Note: the PDK is modified. The flow below ran on ASAP7 with modified .lib files, in which the cells' delays, pin capacitances and power were randomly rescaled. The results are therefore not those of the original ASAP7. The other PDK files (.lef, .gds, wire RC) are unchanged.

--- src/rtl/etapa_mem.sv ---
// Memory-access stage: issues loads/stores to a multi-cycle data memory over
// req/ack, stalls upstream while the access is outstanding and feeds MEM_WB.
module etapa_mem #(
  parameter int TIMEOUT = 15
) (
  input  logic        reloj,
  input  logic        resetMEM,
  input  logic        MemRead,
  input  logic        MemWrite,
  input  logic [1:0]  ctrl_WB_ex,
  input  logic [31:0] DIR_in,
  input  logic [31:0] DI_in,
  input  logic [4:0]  Y_MUX_ex,
  input  logic [31:0] mem_rdata,
  input  logic        mem_ack,
  output logic        mem_req,
  output logic        mem_we,
  output logic [31:0] mem_addr,
  output logic [31:0] mem_wdata,
  output logic        stall_mem,
  output logic [1:0]  ctrl_WB_mem,
  output logic [31:0] DO,
  output logic [31:0] DIR,
  output logic [4:0]  Y_MUX_mem,
  output logic        mem_err
);

  localparam logic [1:0] S_IDLE = 2'd0;
  localparam logic [1:0] S_WAIT = 2'd1;
  localparam logic [1:0] S_DONE = 2'd2;

  // Last counter value at which a missing ack aborts the access
  localparam logic [7:0] CNT_LAST = 8'(TIMEOUT - 1);

  logic [1:0]  state_q, state_d;
  logic        mem_req_q, mem_req_d;
  logic        mem_we_q, mem_we_d;
  logic [31:0] mem_addr_q, mem_addr_d;
  logic [31:0] mem_wdata_q, mem_wdata_d;
  logic [31:0] do_reg_q, do_reg_d;
  logic [7:0]  cnt_q, cnt_d;
  logic        mem_err_q, mem_err_d;
  logic        abort_q, abort_d;

  logic op;
  logic aligned;

  assign op      = MemRead | MemWrite;
  assign aligned = (DIR_in[1:0] == 2'b00);

  always_comb begin
    state_d     = state_q;
    mem_req_d   = mem_req_q;
    mem_we_d    = mem_we_q;
    mem_addr_d  = mem_addr_q;
    mem_wdata_d = mem_wdata_q;
    do_reg_d    = do_reg_q;
    cnt_d       = cnt_q;
    mem_err_d   = mem_err_q;
    abort_d     = abort_q;
    case (state_q)
      S_IDLE: begin
        if (op && !aligned) begin
          mem_err_d = 1'b1;
        end else if (op) begin
          // A simultaneous read+write request is treated as a store
          mem_req_d   = 1'b1;
          mem_we_d    = MemWrite;
          mem_addr_d  = {DIR_in[31:2], 2'b00};
          mem_wdata_d = DI_in;
          cnt_d       = 8'd0;
          state_d     = S_WAIT;
        end
      end
      S_WAIT: begin
        if (mem_ack) begin
          do_reg_d  = mem_we_q ? 32'd0 : mem_rdata;
          mem_req_d = 1'b0;
          state_d   = S_DONE;
        end else if (cnt_q == CNT_LAST) begin
          mem_req_d = 1'b0;
          mem_err_d = 1'b1;
          abort_d   = 1'b1;
          state_d   = S_DONE;
        end else begin
          cnt_d = cnt_q + 8'd1;
        end
      end
      S_DONE: begin
        do_reg_d = 32'd0;
        abort_d  = 1'b0;
        state_d  = S_IDLE;
      end
      default: begin
        state_d = S_IDLE;
      end
    endcase
  end

  always_ff @(posedge reloj) begin
    if (resetMEM) begin
      state_q     <= S_IDLE;
      mem_req_q   <= 1'b0;
      mem_we_q    <= 1'b0;
      mem_addr_q  <= 32'd0;
      mem_wdata_q <= 32'd0;
      do_reg_q    <= 32'd0;
      cnt_q       <= 8'd0;
      mem_err_q   <= 1'b0;
      abort_q     <= 1'b0;
    end else begin
      state_q     <= state_d;
      mem_req_q   <= mem_req_d;
      mem_we_q    <= mem_we_d;
      mem_addr_q  <= mem_addr_d;
      mem_wdata_q <= mem_wdata_d;
      do_reg_q    <= do_reg_d;
      cnt_q       <= cnt_d;
      mem_err_q   <= mem_err_d;
      abort_q     <= abort_d;
    end
  end

  // Fields presented to MEM_WB; bubbles carry no register write and no data
  always_comb begin
    stall_mem   = 1'b0;
    ctrl_WB_mem = 2'b00;
    DO          = 32'd0;
    case (state_q)
      S_IDLE: begin
        stall_mem   = op && aligned;
        ctrl_WB_mem = op ? 2'b00 : ctrl_WB_ex;
      end
      S_WAIT: begin
        stall_mem = 1'b1;
      end
      S_DONE: begin
        ctrl_WB_mem = abort_q ? 2'b00 : ctrl_WB_ex;
        DO          = do_reg_q;
      end
      default: begin
        stall_mem = 1'b0;
      end
    endcase
  end

  assign DIR       = DIR_in;
  assign Y_MUX_mem = Y_MUX_ex;
  assign mem_req   = mem_req_q;
  assign mem_we    = mem_we_q;
  assign mem_addr  = mem_addr_q;
  assign mem_wdata = mem_wdata_q;
  assign mem_err   = mem_err_q;

endmodule
--- config.mk ---
export PLATFORM = asap7
export DESIGN_NAME = etapa_mem
export DESIGN_NICKNAME = d
export VERILOG_FILES = /design/src/rtl/etapa_mem.sv
export SDC_FILE = /design/constraint.sdc
export NUM_CORES = 1
export LEC_CHECK = 0
export BC_NLDM_LIB_FILES = /design/modified/asap7sc7p5t_AO_RVT_FF_nldm_211120.lib /design/modified/asap7sc7p5t_INVBUF_RVT_FF_nldm_220122.lib /design/modified/asap7sc7p5t_OA_RVT_FF_nldm_211120.lib /design/modified/asap7sc7p5t_SIMPLE_RVT_FF_nldm_211120.lib /design/modified/asap7sc7p5t_SEQ_RVT_FF_nldm_220123.lib
export BUFFER_PORTS_ARGS = -buffer_cell BUFx4_ASAP7_75t_R
export CAP_MARGIN = 0
export CORE_ASPECT_RATIO = 1.75
export CORE_MARGIN = 0.5
export CORE_UTILIZATION = 53
export CORNER = BC
export DETAILED_ROUTE_END_ITERATION = 10
export PLACE_DENSITY_LB_ADDON = 0.25
export SYNTH_ARGS = -nofsm -noshare
export SYNTH_HDL_FRONTEND = slang
export SYNTH_SLANG_ARGS = --single-unit
--- constraint.sdc ---
# times in ps, capacitances in fF
create_clock -name reloj -period 450 [get_ports reloj]
set_clock_uncertainty 5 [all_clocks]
set_input_delay 22.5 -clock reloj [delete_from_list [all_inputs] [get_ports reloj]]
set_output_delay 22.5 -clock reloj [all_outputs]
set_load 0.5 [all_outputs]
--- asap7_excerpts/config.mk ---
# Some lines of asap7/config.mk
# The design's config.mk overrides what is set with ?=.
export DONT_USE_CELLS          = *x1p*_ASAP7* *xp*_ASAP7*
export DONT_USE_CELLS          += SDF* ICG*
export MIN_ROUTING_LAYER       ?= M2
export MIN_CLK_ROUTING_LAYER   ?= M4
export MAX_ROUTING_LAYER       ?= M7
--- asap7_excerpts/tech.lef ---
# Some lines of asap7/lef/asap7_tech_1x_201209.lef
LAYER M1
  TYPE ROUTING ;
  DIRECTION VERTICAL ;
  PITCH 0.036 ;
  WIDTH 0.018 ;
END M1
LAYER M2
  TYPE ROUTING ;
  DIRECTION HORIZONTAL ;
  WIDTH 0.018 ;
  PITCH 0.045 0.036 ;
END M2
LAYER M3
  TYPE ROUTING ;
  DIRECTION VERTICAL ;
  PITCH 0.036 ;
  WIDTH 0.018 ;
END M3
LAYER M4
  TYPE ROUTING ;
  DIRECTION HORIZONTAL ;
  PITCH 0.048 ;
  WIDTH 0.024 ;
END M4
LAYER M5
  TYPE ROUTING ;
  DIRECTION VERTICAL ;
  PITCH 0.048 ;
  WIDTH 0.024 ;
END M5
LAYER M6
  TYPE ROUTING ;
  DIRECTION HORIZONTAL ;
  PITCH 0.064 ;
  WIDTH 0.032 ;
END M6
LAYER M7
  TYPE ROUTING ;
  DIRECTION VERTICAL ;
  PITCH 0.064 ;
  WIDTH 0.032 ;
  TYPE ROUTING ;
  DIRECTION VERTICAL ;
END M7
# Some lines of asap7/lef/asap7sc7p5t_28_R_1x_220121a.lef
SITE asap7sc7p5t
  CLASS CORE ;
  SIZE 0.054 BY 0.270 ;
END asap7sc7p5t
--- asap7_excerpts/setRC.tcl ---
# Some lines of asap7/setRC.tcl
# Resistance in kohm and capacitance in fF, per um of wire. Final timing uses extracted values instead.
set_layer_rc -layer M2 -resistance 4.62311E-02 -capacitance 1.84542E-01
set_layer_rc -layer M3 -resistance 3.63251E-02 -capacitance 1.53955E-01
set_layer_rc -layer M4 -resistance 2.03083E-02 -capacitance 1.89434E-01
set_layer_rc -layer M5 -resistance 1.93005E-02 -capacitance 1.71593E-01
set_layer_rc -layer M6 -resistance 1.18619E-02 -capacitance 1.76146E-01
set_layer_rc -layer M7 -resistance 1.25311E-02 -capacitance 1.47030E-01
set_wire_rc -signal -resistance 3.23151E-02 -capacitance 1.73323E-01
set_wire_rc -clock -resistance 5.13971E-02 -capacitance 1.44549E-01
--- asap7_excerpts/modified/cells.lib ---
/* modified .lib: these are not the original PDK's values */
/* An excerpt, not the whole library; the values are the modified ones that the flow read. Cells:
   for some kinds of gate, the type with the most instances after synthesis (run 1). Some cells of
   the worst setup path after layout (run 1) are included. Delay tables are given for some arcs of
   that path, cut to the rows and columns near its slews and loads. Further tables are examples,
   with their first few index points only. All files have the units and conditions of the first.
   Other cells, attributes and tables are omitted. */
/* /design/modified/asap7sc7p5t_AO_RVT_FF_nldm_211120.lib (modified) */
library (asap7sc7p5t_AO_RVT_FF_nldm_211120) {
  delay_model : table_lookup;
  capacitive_load_unit (1,ff);
  leakage_power_unit : "1pW";
  time_unit : "1ps";
  voltage_unit : "1V";
  nom_voltage : 0.77;
  lu_table_template (delay_template_7x7_x1) {
    variable_1 : input_net_transition;
    variable_2 : total_output_net_capacitance;
  }
  cell (AO21x1_ASAP7_75t_R) {
    area : 0.08748;
    leakage_power () {
      value : 121.382;
    }
    pin (Y) {
      direction : output;
      function : "(A1 * A2) + (B)";
      max_capacitance : 46.08;
      timing () {
        related_pin : "A1";
        timing_sense : positive_unate;
        timing_type : combinational;
        cell_rise (delay_template_7x7_x1) {
          index_1 ("5, 10");
          index_2 ("0.72, 1.44");
          values ( \
            "9.35218, 11.0775", \
            "10.0181, 11.7462" \
          );
        }
      }
    }
    pin (A1) {
      direction : input;
      capacitance : 0.719209;
    }
    pin (A2) {
      direction : input;
      capacitance : 0.735641;
    }
    pin (B) {
      direction : input;
      capacitance : 0.735977;
    }
  }
}
/* /design/modified/asap7sc7p5t_INVBUF_RVT_FF_nldm_220122.lib (modified) */
library (asap7sc7p5t_INVBUF_RVT_FF_nldm_211120) {
  lu_table_template (delay_template_7x7_x1) {
    variable_1 : input_net_transition;
    variable_2 : total_output_net_capacitance;
  }
  cell (BUFx2_ASAP7_75t_R) {
    area : 0.0729;
    leakage_power () {
      value : 128.728;
    }
    pin (Y) {
      direction : output;
      function : "A";
      max_capacitance : 92.16;
    }
    pin (A) {
      direction : input;
      capacitance : 0.467404;
    }
  }
  cell (BUFx3_ASAP7_75t_R) {
    area : 0.08748;
    pin (Y) {
      direction : output;
      function : "A";
      max_capacitance : 92.16;
      timing () {
        related_pin : "A";
        timing_sense : positive_unate;
        timing_type : combinational;
        cell_rise (delay_template_7x7_x1) {
          index_1 ("80, 160");
          index_2 ("11.52, 23.04");
          values ( \
            "39.3826, 51.2313", \
            "46.4838, 58.2526" \
          );
        }
      }
    }
    pin (A) {
      direction : input;
      capacitance : 0.561746;
    }
  }
  cell (BUFx4_ASAP7_75t_R) {
    area : 0.10206;
    pin (Y) {
      direction : output;
      function : "A";
      max_capacitance : 184.32;
      timing () {
        related_pin : "A";
        timing_sense : positive_unate;
        timing_type : combinational;
        cell_fall (delay_template_7x7_x1) {
          index_1 ("10, 20");
          index_2 ("2.88, 5.76");
          values ( \
            "23.5208, 26.5248", \
            "27.51, 30.4963" \
          );
        }
      }
    }
    pin (A) {
      direction : input;
      capacitance : 0.471392;
    }
  }
  cell (INVx1_ASAP7_75t_R) {
    area : 0.04374;
    leakage_power () {
      value : 37.1825;
    }
    pin (Y) {
      direction : output;
      function : "!A";
      max_capacitance : 46.08;
      timing () {
        related_pin : "A";
        timing_sense : negative_unate;
        timing_type : combinational;
        cell_rise (delay_template_7x7_x1) {
          index_1 ("5, 10, 20");
          index_2 ("0.72, 1.44");
          values ( \
            "6.38359, 8.81087", \
            "8.20021, 10.8778", \
            "10.7711, 14.3277" \
          );
        }
      }
    }
    pin (A) {
      direction : input;
      capacitance : 0.560647;
    }
  }
}
/* /design/modified/asap7sc7p5t_OA_RVT_FF_nldm_211120.lib (modified) */
library (asap7sc7p5t_OA_RVT_FF_nldm_211120) {
  lu_table_template (delay_template_7x7_x1) {
    variable_1 : input_net_transition;
    variable_2 : total_output_net_capacitance;
  }
  power_lut_template (power_template_7x7_x1) {
    variable_1 : input_transition_time;
    variable_2 : total_output_net_capacitance;
  }
  cell (OA211x2_ASAP7_75t_R) {
    area : 0.11664;
    leakage_power () {
      value : 170.299;
    }
    pin (Y) {
      direction : output;
      function : "(A1 * B * C) + (A2 * B * C)";
      max_capacitance : 92.16;
      timing () {
        related_pin : "A1";
        timing_sense : positive_unate;
        timing_type : combinational;
        cell_rise (delay_template_7x7_x1) {
          index_1 ("5, 10, 20");
          index_2 ("1.44, 2.88");
          values ( \
            "15.8744, 18.2397", \
            "17.0385, 19.3253", \
            "19.2799, 21.6223" \
          );
        }
      }
      internal_power () {
        related_pin : "C";
        when : "(!A1 * A2 * B)";
        rise_power (power_template_7x7_x1) {
          index_1 ("5, 10");
          index_2 ("1.44, 2.88, 5.76");
          values ( \
            "0.266058, 0.273013, 0.283719", \
            "0.263591, 0.270311, 0.281108" \
          );
        }
      }
    }
    pin (A1) {
      direction : input;
      capacitance : 0.573636;
    }
    pin (A2) {
      direction : input;
      capacitance : 0.604644;
    }
    pin (B) {
      direction : input;
      capacitance : 0.463238;
    }
    pin (C) {
      direction : input;
      capacitance : 0.474097;
    }
  }
}
/* /design/modified/asap7sc7p5t_SIMPLE_RVT_FF_nldm_211120.lib (modified) */
library (asap7sc7p5t_SIMPLE_RVT_FF_nldm_250407) {
  lu_table_template (delay_template_7x7) {
    variable_1 : input_net_transition;
    variable_2 : total_output_net_capacitance;
  }
  power_lut_template (power_template_7x7) {
    variable_1 : input_transition_time;
    variable_2 : total_output_net_capacitance;
  }
  cell (AND3x1_ASAP7_75t_R) {
    area : 0.08748;
    cell_leakage_power : 64.4823;
    leakage_power () {
      value : 64.4823;
    }
    pin (Y) {
      direction : output;
      function : "(A * B * C)";
      max_capacitance : 46.08;
      timing () {
        related_pin : "A";
        timing_sense : positive_unate;
        timing_type : combinational;
        cell_rise (delay_template_7x7) {
          index_1 ("5, 10, 20");
          index_2 ("0.72, 1.44, 2.88");
          values ( \
            "20.8447, 24.2325, 30.0174", \
            "22.5065, 25.8755, 31.6514", \
            "25.8006, 29.1872, 34.9813" \
          );
        }
      }
    }
    pin (A) {
      direction : input;
      capacitance : 0.731721;
    }
    pin (B) {
      direction : input;
      capacitance : 0.685941;
    }
    pin (C) {
      direction : input;
      capacitance : 0.722867;
    }
  }
  cell (NAND2x2_ASAP7_75t_R) {
    area : 0.1458;
    cell_leakage_power : 179.638;
    leakage_power () {
      value : 179.638;
    }
    pin (Y) {
      direction : output;
      function : "(!A) + (!B)";
      max_capacitance : 92.16;
      timing () {
        related_pin : "B";
        timing_sense : negative_unate;
        timing_type : combinational;
        cell_rise (delay_template_7x7) {
          index_1 ("80, 160, 320");
          index_2 ("11.52, 23.04, 46.08");
          values ( \
            "62.6422, 89.5711, 134.779", \
            "85.1619, 120.615, 175.146", \
            "117.872, 165.133, 237.081" \
          );
        }
      }
    }
    pin (A) {
      direction : input;
      capacitance : 2.37197;
    }
    pin (B) {
      direction : input;
      capacitance : 2.51059;
    }
  }
  cell (NOR2x1_ASAP7_75t_R) {
    area : 0.08748;
    cell_leakage_power : 57.7999;
    leakage_power () {
      value : 57.7999;
    }
    pin (Y) {
      direction : output;
      function : "(!A * !B)";
      max_capacitance : 46.08;
      timing () {
        related_pin : "B";
        timing_sense : negative_unate;
        timing_type : combinational;
        cell_fall (delay_template_7x7) {
          index_1 ("40, 80");
          index_2 ("0.72, 1.44, 2.88");
          values ( \
            "10.4492, 13.6459, 18.807", \
            "13.3167, 17.5224, 24.3071" \
          );
        }
      }
      internal_power () {
        related_pin : "B";
        rise_power (power_template_7x7) {
          index_1 ("5, 10, 20");
          index_2 ("0.72, 1.44");
          values ( \
            "0.541983, 0.554508", \
            "0.528057, 0.538444", \
            "0.525596, 0.530866" \
          );
        }
      }
    }
    pin (A) {
      direction : input;
      capacitance : 1.1657;
    }
    pin (B) {
      direction : input;
      capacitance : 1.18148;
    }
  }
  cell (OR2x2_ASAP7_75t_R) {
    area : 0.08748;
    cell_leakage_power : 91.8471;
    leakage_power () {
      value : 91.8471;
    }
    pin (Y) {
      direction : output;
      function : "(A) + (B)";
      max_capacitance : 92.16;
      timing () {
        related_pin : "A";
        timing_sense : positive_unate;
        timing_type : combinational;
        cell_rise (delay_template_7x7) {
          index_1 ("5, 10, 20");
          index_2 ("1.44, 2.88");
          values ( \
            "16.7119, 19.4676", \
            "18.5379, 21.2865", \
            "21.9795, 24.7279" \
          );
        }
      }
    }
    pin (A) {
      direction : input;
      capacitance : 0.568378;
    }
    pin (B) {
      direction : input;
      capacitance : 0.566322;
    }
  }
  cell (TIELOx1_ASAP7_75t_R) {
    area : 0.04374;
    cell_leakage_power : 1.75863;
    leakage_power () {
      value : 1.75863;
    }
    pin (L) {
      direction : output;
      function : "0";
    }
  }
  cell (XOR2x2_ASAP7_75t_R) {
    area : 0.16038;
    cell_leakage_power : 220.808;
    leakage_power () {
      value : 220.808;
    }
    pin (Y) {
      direction : output;
      function : "(A * !B) + (!A * B)";
      max_capacitance : 92.16;
      timing () {
        related_pin : "A";
        timing_sense : non_unate;
        timing_type : combinational;
        cell_rise (delay_template_7x7) {
          index_1 ("5, 10, 20");
          index_2 ("1.44, 2.88, 5.76");
          values ( \
            "24.6444, 27.4026, 32.0978", \
            "26.2099, 28.9724, 33.6667", \
            "28.9324, 31.6973, 36.3945" \
          );
        }
      }
    }
    pin (A) {
      direction : input;
      capacitance : 1.18503;
    }
    pin (B) {
      direction : input;
      capacitance : 1.28727;
    }
  }
}
/* /design/modified/asap7sc7p5t_SEQ_RVT_FF_nldm_220123.lib (modified) */
library (asap7sc7p5t_SEQ_RVT_FF_nldm_220123) {
  lu_table_template (delay_template_7x7) {
    variable_1 : input_net_transition;
    variable_2 : total_output_net_capacitance;
  }
  power_lut_template (passive_power_template_7x1) {
    variable_1 : input_transition_time;
  }
  cell (DFFHQNx1_ASAP7_75t_R) {
    area : 0.2916;
    leakage_power () {
      value : 155.219;
    }
    pin (QN) {
      direction : output;
      function : "IQN";
      max_capacitance : 46.08;
      timing () {
        related_pin : "CLK";
        timing_sense : non_unate;
        timing_type : rising_edge;
        cell_fall (delay_template_7x7) {
          index_1 ("10, 20, 40");
          index_2 ("11.52, 23.04");
          values ( \
            "85.3976, 120.308", \
            "88.9088, 123.782", \
            "93.9127, 128.803" \
          );
        }
      }
    }
    pin (CLK) {
      direction : input;
      capacitance : 0.443708;
      internal_power () {
        when : "(!D * !QN)";
        fall_power (passive_power_template_7x1) {
          index_1 ("5, 10, 20");
          values ( \
            "0.744537, 0.738527, 0.733178" \
          );
        }
      }
    }
    pin (D) {
      direction : input;
      capacitance : 0.528147;
    }
    ff (IQN,IQNN) {
      clocked_on : "CLK";
      next_state : "!D";
    }
  }
}
Results with the modified .lib:
-- Word-level counts from Yosys, hierarchy flattened
Cells that the tools add are included.
- bits in registers: 108
- bits in latches: 0
- RAM bits: 0
- ROM bits: 0
- input bits: 108
- output and inout port bits: 139
- word-level logic and storage cells: 65
- memories kept: 0
- $add $sub $neg: 1
- $mul: 0
- divide/modulo/power cells: 0
- magnitude comparators: 0
- eq/ne operators: 11
- shifts and indexed selects: 0
- muxes and demuxes: 28
- bitwise operators: 2
- reductions and logical operators: 14
- operator list (kind ; count):
    32-bit 2-to-1 mux ; 3
    32-bit case mux with 2 select lines ; 1
    8-bit 2-to-1 mux ; 4
    8-bit case mux with 2 select lines ; 1
    2-bit != test (second input constant) ; 7
    2-bit 2-to-1 mux ; 6
    3-bit AND reduction ; 3
    8-bit by 1-bit adder with 8-bit output (second input constant) ; 1
    8-bit by 4-bit equality test with 1-bit output (second input constant) ; 1
    1-bit case mux with 2 select lines ; 4
    2-bit case mux with 2 select lines ; 2
    4-bit AND reduction ; 2
    1-bit 2-to-1 mux ; 7
    5-bit AND reduction ; 1
    2-bit logical NOT ; 2
    2-bit nonzero test ; 2
    3-bit != test (second input constant) ; 1
    2-bit by 1-bit equality test with 1-bit output (second input constant) ; 1
    2-bit equality test (second input constant) ; 1
    1-bit logical AND ; 2
    2-bit AND reduction ; 1
    1-bit logical NOT ; 1
    1-bit NOT ; 1
    1-bit OR ; 1

-- Depth between registers and ports, before layout
Gate-level depths: netlist (run 1).
- depth in word-level cells: 5
- mapped depth: 7

-- Worst setup path after synthesis (run 1)
Ideal clock, no wire load.
- path type: reg2reg
- from: register state_q[0]
- to: register do_reg_q[0]
- arrival time: 195.2 ps
- required time: 425.9 ps
- setup slack: 230.7 ps
- stages on the path, launching flop included: 7
- buffers on the path: 2
- clock period less this slack: 219.3 ps
- cell sequence: DFFHQNx1 > INVx1 > AND3x1 > BUFx2 > BUFx2 > AND3x1 > OA21x2
- longest elaborated chain between the ends: 3
- elaborated cells on any way between the ends: 6
- classes of those cells: eq/ne: 3; mux: 1; reduce/logical: 2
- ends and longest elaborated chain (element ; RTL line ; text):
    from (decl) ; 35 ; logic [1:0] state_q, state_d;
    from (signal assigned) ; 112 ; state_q <= state_d;
    2-bit by 1-bit equality test with 1-bit output / 2-bit equality test (equally long branches) ; 61 ; case (state_q)
    2-bit != test (no line) / 2-bit nonzero test (equally long branches) ; n/a ;
    2-bit AND reduction (no line) ; n/a ;
    to (signal assigned) ; 117 ; do_reg_q <= do_reg_d;
    to (decl) ; 40 ; logic [31:0] do_reg_q, do_reg_d;
Several ways; a longest one is shown, not always the timed one.
A chain may end at the register's enable or synchronous reset.

-- Worst setup path in the final report (run 1)
- from: register state_q[0]
- to: output port DO[20]
- longest elaborated chain between the ends: 2
- ends and longest elaborated chain (element ; RTL line ; text):
    2-bit equality test ; 129 ; case (state_q)
    32-bit 2-to-1 mux ; 129 ;
    to (decl) ; 22 ; output logic [31:0] DO,
No other way between the ends.

-- Cells and area after synthesis (run 1), for the excerpt's cell types
- instances and area (cell ; count ; total area (um^2)):
    DFFHQNx1 ; 108 ; 31.493
    NOR2x1 ; 73 ; 6.386
    INVx1 ; 72 ; 3.149
    BUFx2 ; 68 ; 4.957
    OR2x2 ; 66 ; 5.774
    OA211x2 ; 65 ; 7.582
    AND3x1 ; 44 ; 3.849
    AO21x1 ; 11 ; 0.962
    BUFx3 ; 4 ; 0.350
    XOR2x2 ; 2 ; 0.321
    NAND2x2 ; 1 ; 0.146
    TIELOx1 ; 1 ; 0.044
    types not in the excerpt (12) ; 72 ; 7.640
    total ; 587 ; 72.652

-- Worst setup path after layout (run 1), arc by arc
With extracted wires. A load is pins plus wire; the timer also models wire resistance, so a delay can differ from the table's value at that load.
- path type: reg2out
- clock arrival at the launching flip-flop: 53.6 ps
- arc by arc (cell ; arc ; transitions ; input wire delay (ps) ; input slew (ps) ; fanout ; output load (fF) ; cell delay (ps) ; arrival at the output (ps)):
    DFFHQNx1 ; CLK to QN ; rise to fall ; 0.0 ; 21.8 ; 14 ; 15.50 ; 100.5 ; 154.1
    NAND2x2 ; B to Y ; fall to rise ; 1.5 ; 113.3 ; 21 ; 27.90 ; 110.7 ; 266.3
    BUFx3 ; A to Y ; rise to rise ; 2.0 ; 159.1 ; 14 ; 16.19 ; 50.6 ; 318.8
    NOR2x1 ; B to Y ; rise to fall ; 1.8 ; 44.7 ; 1 ; 0.53 ; 9.9 ; 330.6
    BUFx4 ; A to Y ; fall to fall ; 0.0 ; 11.5 ; 1 ; 0.64 ; 21.8 ; 352.4
- arrival time: 352.5 ps
- required time: 422.5 ps
- setup slack: 70.0 ps

Results with the modified .lib:
==> implementation parameters, run 1 <==
Parameter                              Value

Setup path
  Biggest fanout along the worst timing path ... 21
  Maximum single-stage delay on the critical path ... 111 ps
  CP Capture Type ... primary output
  Arrival time of the worst setup path ... 352 ps
  Class of the most critical setup path ... flip-flop to primary output
  Critical Path Start Type ... flip-flop
  Crit path cell chain ... NAND2x2 > BUFx3 > NOR2x1 > BUFx4
  Slowest library cell on the worst path ... NAND2x2
  Worst Path Required ... 423 ps
  R2R Setup Slk ... 130 ps

Timing
  Tightest Pin Transition ... 240.0 ps
  Final sum of negative setup slack ... 0 ps
  Maximum clock frequency ... 2632 MHz
  Period utilization ... 84.43%
  Setup Viol. Count Final ... 0
  Max-slew headroom at the worst pin ... 24.99%
  Fin. Hold Viols ... 0
  Final max-slew violation count ... 0
  Final critical path time including I/O delays and setup ... 380.0 ps
  Setup repair after global routing missed its margin ... no

Global route
  Total congestion overflow ... 0
  Via count of the first global-routing pass ... 5921
  First-pass GRT wire length ... 2538 um
  Total track usage ... 11.78%
  Largest net degree at the start of global routing ... 71

Synth
  Register area share after synthesis ... 43.35%
  Synth top area share ... 43.35%
  Total standard cell area after synthesis ... 72.65 um^2
  Yosys top cell by area ... DFFHQNx1
  Ys Warns ... 1
  Gate count of the mapped netlist ... 587
  Avg Synthesized Cell Area ... 0.1238 um^2
  Number of distinct library cells after synthesis ... 24
  Synthesized flop and latch total ... 108
  Top post-synthesis cells by area ... DFFHQNx1 43%, OA211x2 10%, NOR2x1 8.8%, OR2x2 7.9%, BUFx2 6.8%

Die
  Horizontal extent of the die ... 9.850 um
  CORE AREA ... 135.5 um^2
  Number of rows created at floorplan ... 57
  Die height ... 16.49 um
  I/O pin count ... 247
  Initial Util ... 53.63%
  Die Area ... 162.4 um^2

Clock tree
  TritonCTS clock tree ... built
  Cell at the root of the clock tree ... BUFx4
  CTS H-tree lvls ... 3
  Clk slew on worst S/H paths ... 22 ps
  Clk buf depth ... 2
  TritonCTS buffer count ... 9
  Clock latency of the later-clocked register in the worst-skew pair ... 54 ps
  Resized Gates After CTS ... 0
  Sink Count ... 108

Placed design
  Cell count after placement ... 861
  Final estimated routing congestion in global placement ... 0.5572
  Detail Placement HPWL ... 1132 um
  Port-buffer cells ... 234

Drt
  Routed Wire Length ... 1605 um
  Number of routed nets with antenna violations ... 0
  First drt pass iteration count ... 4
  Via-per-instance ratio ... 6.182
  Vias post-DR ... 6009
  Violation count after the first detailed-routing iteration ... 139
  Number of remaining DRC errors ... 0
  WL per Instance ... 1.651 um

Final layout
  Nets ... 962
  Layout-stage area growth over the synthesis result ... 40.88%
  Filler-free cell count of the finished design ... 972
  Fill cell instance count of the final layout ... 662
  Leading cell type in the layout, fill and taps excluded ... BUFx4
  Most frequent cells in the layout ... 243 x BUFx4, 108 x DFFHQNx1, 98 x BUFx2
  Antenna fix cells ... 0
  Share of post-route cells with drive strength above 1 ... 62.35%

Run
  Number of max-cap violations ... 0

Outcome
  Outcome ... finished clean

Pwr
  Pwr/cell area ... 6801 mW/mm^2
  Worst VDD drop ... 0.002400 V
  Leakage power ... 87.40 nW

Min path
  Class of the most critical hold timing path ... primary input to flip-flop
==> worst max-delay path: cells and delay by family (launching register included) <==
| kind | cells | cell delay, ps |
|---|---|---|
| and+or+nand+nor | 2 | 121 |
| buffers and inverters | 2 | 72 |
| DFF | 1 | 101 |
==> final timing paths <==
| kind | cells past startpoint | to | start |
|---|---|---|---|
| worst max-delay path | 4 | DO[20] | state_q[0] |
| worst min-delay path | 4 | state_q[0] | resetMEM |
| worst max register to register | 5 | mem_wdata[2] | state_q[0] |
| worst min register to register | 2 | mem_err | mem_err |
==> layer usage <==
metal,part of all wire [%],GRT usage [%],routed length (um)
M2,33,22.52,525
M3,52,25.89,834
M7,0,0,0
M4,8.3,3.654,133
M5,7.0,5.114,112
M6,0,0,0
==> through the flow <==
step           setup slack, ps  power (mW)  utilization (%)  hold slack, ps  instance area [um^2]
3_3_place_gp             138.0      0.5465            69.37           29.66                 93.97
2_1_floorplan            230.7      0.4919                -           8.678                 72.70
3_5_place_dp             134.2      0.5480            69.37           29.85                 93.97
5_1_grt                  55.96      0.7134            75.56         -0.2097                 102.4
4_1_cts                  72.73      0.6932            73.83         0.02268                 100.0
6_report                 70.05      0.6961            75.56           1.996                 102.4
==> timing repair <==
item                                    4_1_cts  5_1_grt
endpoints found under the hold margin        63       32
hold buffers                                 64       32
endpoints found under the setup margin        0        0
setup buffers                                 0        0
==> logic make-up after synthesis <==
logic type,share of synthesized area (%)
AO/OA/AOI/OAI,17.62
XOR/XNOR,0.4415
buffers and inverters,13.53
flip-flops,43.35
other,0.06020
AND/OR/NAND/NOR,25.01
==> area by class of cell <==
cell class / count / area (um^2) / area share, %
tap: 114 / 3.324 / 3.248
clock inverter: 4 / 0.3208 / 0.3134
sequential: 108 / 31.49 / 30.77
timing repair buffer: 336 / 31.46 / 30.74
inverter: 73 / 3.222 / 3.148
multi-input combinational: 324 / 31.38 / 30.66
tie: 2 / 0.08748 / 0.08547
clock buffer: 11 / 1.064 / 1.040
==> flip-flops by register name (all words and copies together) (netlist names) <==
register and flops:
mem_err 1, mem_addr 30, state_q 2, mem_wdata 32, mem_we 1, do_reg_q 32
mem_req 1, cnt_q 8, abort_q 1
==> cell usage after synthesis (all sizes together) <==
| cell type | n |
|---|---|
| OR2 | 66 |
| OR5 | 1 |
| OA211 | 65 |
| AND3 | 44 |
| AND2 | 9 |
| AND4 | 3 |
| NAND2 | 2 |
| DFFHQN | 108 |
| AOI21 | 2 |
| OAI21 | 3 |
| TIELO | 1 |
| NOR2 | 73 |
| AO21 | 11 |
| XOR2 | 2 |
| AND5 | 2 |
| BUF | 81 |
| OR4 | 3 |
| OR3 | 2 |
| INV | 73 |
| OA21 | 36 |
==> where the power goes <==
part / internal (mW) / switching (mW) / total, mW / leakage [nW]
Clock: 0.0452 / 0.102 / 0.148 / 1.40
Sequential: 0.392 / 0.00921 / 0.401 / 18.2
Combinational: 0.0926 / 0.0545 / 0.147 / 67.8
Total: 0.530 / 0.166 / 0.696 / 87.4
Note: power is estimated with default switching activity, not from simulation.
==> run 2: changes to the inputs <==
--- a/config.mk
+++ b/config.mk
@@ -10,7 +10,7 @@
 export CAP_MARGIN = 0
 export CORE_ASPECT_RATIO = 1.75
 export CORE_MARGIN = 0.5
-export CORE_UTILIZATION = 53
+export CORE_UTILIZATION = 49
 export CORNER = BC
 export DETAILED_ROUTE_END_ITERATION = 10
 export PLACE_DENSITY_LB_ADDON = 0.25
==> constraint.sdc (replaced) <==
# times in ps, capacitances in fF
create_clock -name reloj -period 385 [get_ports reloj]
set_clock_uncertainty 5 [all_clocks]
set_input_delay 19.25 -clock reloj [delete_from_list [all_inputs] [get_ports reloj]]
set_output_delay 19.25 -clock reloj [all_outputs]
set_load 0.5 [all_outputs]
Results with the modified .lib:
==> run 2 against run 1 <==
Compared with the run above:
- combinational power grew 22%
- worst setup slack gained 3.6 ps
- final area grew 2.7%
- utilization shrank 3.3 points
- wire length grew 4.9%
- via count grew 2.1%
- cell count grew 3.8%
- critical endpoint is now stall_mem
==> implementation parameters, run 2 (synthesized netlist as in run 1, its figures left out) <==
Parameter                              Value

Outcome
  Outcome ... finished clean

Setup path
  Class of the most critical setup path ... flip-flop to primary output
  Critical Path Start Type ... flip-flop
  CP Capture Type ... primary output
  R2R Setup Slk ... 105 ps
  Worst Path Required ... 361 ps
  Arrival time of the worst setup path ... 287 ps
  Biggest fanout along the worst timing path ... 23
  Slowest library cell on the worst path ... AND4x2
  Crit path cell chain ... BUFx3 > AND4x2 > OR2x2 > BUFx4
  Maximum single-stage delay on the critical path ... 73 ps

Pwr
  Worst VDD drop ... 0.002852 V
  Pwr/cell area ... 7890 mW/mm^2
  Clock share of power ... 22.0%
  Share of power burned in combinational logic ... 21.7%
  Leakage power ... 90.16 nW
  Register share of total power ... 56.3%
  Internal portion of total power ... 0.6220 mW
  Sum of internal, switching and leakage power ... 0.8293 mW
  Switching power as a share of total power ... 24.98%
  Power dissipated by switching net loads ... 0.2072 mW

Clock tree
  Clk buf depth ... 2
  Sink Count ... 108
  TritonCTS clock tree ... built
  Cell at the root of the clock tree ... BUFx4
  TritonCTS buffer count ... 9
  Clock latency of the later-clocked register in the worst-skew pair ... 56 ps
  Resized Gates After CTS ... 0
  Clk slew on worst S/H paths ... 26 ps
  CTS H-tree lvls ... 3

Die
  CORE AREA ... 145.4 um^2
  Horizontal extent of the die ... 10.20 um
  Die height ... 17.11 um
  Initial Util ... 49.97%
  Die Area ... 174.6 um^2
  I/O pin count ... 247
  Number of rows created at floorplan ... 59

Drt
  First drt pass iteration count ... 3
  Violation count after the first detailed-routing iteration ... 105
  Vias post-DR ... 6138
  Number of routed nets with antenna violations ... 0
  Number of remaining DRC errors ... 0
  Via-per-instance ratio ... 6.083
  WL per Instance ... 1.668 um
  Routed Wire Length ... 1683 um

Global route
  Via count of the first global-routing pass ... 6143
  Largest net degree at the start of global routing ... 53
  Total congestion overflow ... 0
  M3 track demand over resource in global routing ... 25.18%
  M4 GRT Util ... 4.131%
  Most used routing layer ... M3
  Total track usage ... 11.80%
  First-pass GRT wire length ... 2700 um
  GR Util M2 ... 22.60%

Placed design
  Worst slack after detailed placement ... 106.3 ps
  Final estimated routing congestion in global placement ... 0.5316
  Standard cell area after detailed placement ... 94.38 um^2
  Detail Placement HPWL ... 1162 um
  Port-buffer cells ... 234

Timing
  Period utilization ... 80.87%
  Max-slew headroom at the worst pin ... 36.91%
  Tightest Pin Transition ... 201.9 ps
  Fin. Hold Viols ... 0
  Setup ws final ... 73.64 ps
  Setup repair after global routing missed its margin ... no
  Setup Viol. Count Final ... 0
  Final max-slew violation count ... 0
  Maximum clock frequency ... 3212 MHz
  Final sum of negative setup slack ... 0 ps
  Final critical path time including I/O delays and setup ... 311.4 ps

Final layout
  Total non-filler cell area in the finished layout ... 105.1 um^2
  Nets ... 994
  Leading cell type in the layout, fill and taps excluded ... BUFx4
  Share of post-route cells with drive strength above 1 ... 63.75%
  Antenna fix cells ... 0
  Post-layout utilization of the core ... 72.30%
  Most frequent cells in the layout ... 243 x BUFx4, 126 x BUFx2, 108 x DFFHQNx1
  Layout-stage area growth over the synthesis result ... 44.67%

Min path
  Class of the most critical hold timing path ... primary input to flip-flop

Run
  Number of max-cap violations ... 0
## run 2: routing by layer
layer | vias up | share of wire (%) | wire [um]
M1 | 2454 | - | -
M2 | 3100 | 31 | 521
M3 | 414 | 53 | 884
M4 | 166 | 9.4 | 159
M5 | 4 | 7.0 | 118
M6 | 0 | 0 | 0
M7 | - | 0 | 0
## run 2: cell type report
class	count	area, um^2
clock buffer	9	0.9185
clock inverter	7	0.6269
fill	692	40.27
inverter	73	3.222
multi-input combinational	324	31.38
sequential	108	31.49
tap	118	3.441
tie	2	0.08748
timing repair buffer	368	33.94
## run 2: what timing repair did
item,CTS,global route
setup buffers,0,0
endpoints found under the hold margin,96,9
hold buffers,117,9
## run 2: worst paths after layout
path,startpoint,end,cells after the start
worst min register to register,mem_err,mem_err,2
worst min-delay path,mem_rdata[17],do_reg_q[17],4
worst max register to register,state_q[1],mem_wdata[1],5
worst max-delay path,state_q[0],stall_mem,4
## run 2: worst max-delay path, delay by kind of cell (launching register included)
kind	cells	cell delay (ps)
AND/OR/NAND/NOR	2	109
flip-flops	1	62
buffers and inverters	2	55
## run 2: per-stage QoR
step	cells	hold slack (ps)
3_3_place_gp	867	26.29
4_1_cts	1000	0.01083
6_report	1009	2.157
5_1_grt	1009	0.3428
2_1_floorplan	588	5.428
3_5_place_dp	867	26.49
## run 2: power groups by stage
stage | Clock [mW] | Sequential, mW | Combinational, mW
after floorplan | 0 | 0.482 | 0.0926
after global placement | 0 | 0.484 | 0.155
after detailed placement | 0 | 0.484 | 0.156
after CTS | 0.184 | 0.467 | 0.178
after global routing | 0.195 | 0.468 | 0.187
final | 0.182 | 0.467 | 0.180
==> run 3: changes to the inputs <==
--- a/config.mk
+++ b/config.mk
@@ -5,12 +5,13 @@
 export SDC_FILE = /design/constraint.sdc
 export NUM_CORES = 1
 export LEC_CHECK = 0
+export ABC_AREA = 1
 export BC_NLDM_LIB_FILES = /design/modified/asap7sc7p5t_AO_RVT_FF_nldm_211120.lib /design/modified/asap7sc7p5t_INVBUF_RVT_FF_nldm_220122.lib /design/modified/asap7sc7p5t_OA_RVT_FF_nldm_211120.lib /design/modified/asap7sc7p5t_SIMPLE_RVT_FF_nldm_211120.lib /design/modified/asap7sc7p5t_SEQ_RVT_FF_nldm_220123.lib
 export BUFFER_PORTS_ARGS = -buffer_cell BUFx4_ASAP7_75t_R
 export CAP_MARGIN = 0
 export CORE_ASPECT_RATIO = 1.75
 export CORE_MARGIN = 0.5
-export CORE_UTILIZATION = 49
+export CORE_UTILIZATION = 45
 export CORNER = BC
 export DETAILED_ROUTE_END_ITERATION = 10
 export PLACE_DENSITY_LB_ADDON = 0.25
==> constraint.sdc (replaced) <==
# times in ps, capacitances in fF
create_clock -name reloj -period 260 [get_ports reloj]
set_clock_uncertainty 5 [all_clocks]
set_input_delay 13 -clock reloj [delete_from_list [all_inputs] [get_ports reloj]]
set_output_delay 13 -clock reloj [all_outputs]
set_load 0.5 [all_outputs]
Results with the modified .lib:
==> run 3 against run 2 <==
Compared with the run above:
- die area rose by 11%
- area after synthesis rose by 3.2%
- worst setup slack got worse by 64 ps
- global-route usage fell by 0.63 points
- critical endpoint is now ctrl_WB_mem[0]
- largest cell class unchanged
- first-iteration DRC count fell by 39%
- non-clock buffer count rose by 135
- cell count rose by 17%
- sequential power rose by 47%
- wire length rose by 12%
==> implementation parameters, run 3 <==
Parameter                              Value

Placed design
  Detail Placement HPWL ... 1235 um
  Standard cell area after detailed placement ... 98.05 um^2
  Final estimated routing congestion in global placement ... 0.5533
  Port-buffer cells ... 234

Clock tree
  Clock latency of the later-clocked register in the worst-skew pair ... 55 ps
  TritonCTS clock tree ... built
  Clk slew on worst S/H paths ... 27 ps
  CTS H-tree lvls ... 3
  Clk buf depth ... 2
  Cell at the root of the clock tree ... BUFx4
  Sink Count ... 108
  TritonCTS buffer count ... 9

Setup path
  Maximum single-stage delay on the critical path ... 55 ps
  Arrival time of the worst setup path ... 232 ps
  Cell type group with the largest total delay on the critical path ... flip-flops
  Class of the most critical setup path ... flip-flop to primary output
  Crit path cell chain ... BUFx10 > AND2x4 > AO21x1 > AND2x2 > BUFx4
  Slowest library cell on the worst path ... DFFHQNx1
  Critical Path Start Type ... flip-flop
  Biggest fanout along the worst timing path ... 36
  CP Capture Type ... primary output
  Worst Path Required ... 242 ps
  Buf/Inv on CP ... 2

Die
  Die Area ... 194.5 um^2
  Initial Util ... 45.61%
  Number of rows created at floorplan ... 63
  CORE AREA ... 164.4 um^2
  Horizontal extent of the die ... 10.76 um
  I/O pin count ... 247
  Die height ... 18.08 um

Drt
  Vias post-DR ... 6825
  Number of routed nets with antenna violations ... 0
  First drt pass iteration count ... 3
  WL per Instance ... 1.595 um
  Via-per-instance ratio ... 5.794
  Number of remaining DRC errors ... 0
  Routed Wire Length ... 1879 um
  Violation count after the first detailed-routing iteration ... 64

Global route
  Largest net degree at the start of global routing ... 53
  First-pass GRT wire length ... 2851 um
  Via count of the first global-routing pass ... 6830
  Total congestion overflow ... 0
  Total track usage ... 11.17%

Synth
  Register area share after synthesis ... 42.00%
  Async SR Flop Fraction ... 0%
  Total standard cell area after synthesis ... 74.99 um^2
  Synth cell count leaders ... 126 x OA21x2, 117 x INVx1, 108 x DFFHQNx1
  Top post-synthesis cells by area ... DFFHQNx1 42%, OA21x2 17%, BUFx2 7.1%, INVx1 6.8%, NOR2x1 6.4%
  Number of distinct library cells after synthesis ... 23
  Synthesized flop and latch total ... 108
  Synth top area share ... 42.00%
  Gate count of the mapped netlist ... 613
  Yosys top cell by area ... DFFHQNx1
  Ys Warns ... 1
  Count leader, synth ... OA21x2
  Avg Synthesized Cell Area ... 0.1223 um^2
  Dominant synthesized flop cell ... DFFHQNx1

Pwr
  Worst VDD drop ... 0.004698 V
  Pwr/cell area ... 11020 mW/mm^2
  Power dissipated by switching net loads ... 0.3434 mW
  Clock share of power ... 21.3%
  Leakage power ... 106.6 nW
  Sum of internal, switching and leakage power ... 1.308 mW
  Internal portion of total power ... 0.9650 mW
  Switching power as a share of total power ... 26.24%
  Register share of total power ... 52.5%
  Share of power burned in combinational logic ... 26.1%

Final layout
  Leading cell type in the layout, fill and taps excluded ... BUFx2
  Fill cell instance count of the final layout ... 737
  Share of post-route cells with drive strength above 1 ... 63.12%
  Total non-filler cell area in the finished layout ... 118.8 um^2
  Antenna fix cells ... 0
  Layout-stage area growth over the synthesis result ... 58.41%
  Most frequent cells in the layout ... 253 x BUFx2, 243 x BUFx4, 126 x OA21x2
  Nets ... 1155

Timing
  Setup Viol. Count Final ... 0
  Final critical path time including I/O delays and setup ... 250.0 ps
  Fin. Hold Viols ... 0
  Maximum clock frequency ... 4001 MHz
  Max-slew headroom at the worst pin ... 65.36%
  Tightest Pin Transition ... 110.8 ps
  Final sum of negative setup slack ... 0 ps
  Final max-slew violation count ... 0
  Setup repair after global routing missed its margin ... no
  Period utilization ... 96.14%

Outcome
  Outcome ... finished clean

Run
  Number of max-cap violations ... 0

Min path
  Class of the most critical hold timing path ... primary input to flip-flop
## run 3: power by group through the flow
stage | Combinational, mW | Sequential [mW] | Clock, mW
global placement | 0.270 | 0.713 | 0
global route | 0.355 | 0.689 | 0.298
CTS | 0.319 | 0.688 | 0.284
floorplan | 0.166 | 0.712 | 0
finish | 0.342 | 0.688 | 0.279
detailed placement | 0.272 | 0.713 | 0
## run 3: per-layer routing
layer | up-vias | global-route usage [%] | wire (um)
M7 | - | 0 | 0
M6 | 0 | 0.1057 | 0
M5 | 6 | 3.184 | 79
M4 | 133 | 3.246 | 173
M3 | 424 | 26.09 | 1018
M2 | 3483 | 20.88 | 607
M1 | 2779 | - | -
## run 3: repair_timing
action                                 CTS  global route
hold buffers                           187            66
resized for setup                        0             5
endpoints found under the hold margin  105            60
setup endpoints to repair                2            58
setup buffers                            1             1
## run 3: kinds of logic (layout without fill, tap and decap cells)
logic type / after synthesis / count (layout) / synth area share [%]
and+or+nand+nor: 110 / 110 / 13.46
DFF: 108 / 108 / 42.00
AOI/OAI and AO/OA: 195 / 195 / 29.24
buffers and inverters: 199 / 637 / 15.24
other: 1 / 2 / 0.05833
## run 3: worst register-to-register path, stage delays in order, from the launching register on
cell      delay (ps)
DFFHQNx2          61
BUFx6f            21
NAND2x2           20
NOR2x2            22
NAND2x2           21
BUFx6f            33
OA21x2            34
BUFx2             14
OA21x2            12
## run 3: layout make-up
type | count | area [um^2] | share of cell area, %
clock buffers | 10 | 1.035 | 0.8715
clock inverters | 6 | 0.7727 | 0.6505
inverters | 118 | 5.190 | 4.370
multi-input cells | 305 | 32.15 | 27.07
flip-flops and latches | 108 | 31.51 | 26.53
well taps | 126 | 3.674 | 3.093
tie cells | 2 | 0.08748 | 0.07365
repair buffers | 503 | 44.37 | 37.35
## run 3: per-stage QoR
step | setup WS [ps] | hold WS (ps) | utilization, % | std cells
finish | 10.05 | 1.542 | 72.24 | 1178
global route | 2.450 | 0.03052 | 72.24 | 1178
CTS | 2.239 | -26.16 | 69.08 | 1111
detailed placement | 13.68 | 21.01 | 59.63 | 907
global placement | 19.66 | 21.01 | 59.63 | 907
floorplan | 30.50 | 4.567 | - | 614
## run 3: worst paths after layout
path               from             end  slack (ps)  cells past startpoint
max          state_q[0]  ctrl_WB_mem[0]          10                      5
min           DIR_in[2]     mem_addr[2]           2                      5
max reg2reg  state_q[1]   mem_wdata[31]          10                      8
min reg2reg    cnt_q[1]        cnt_q[1]          45                      1
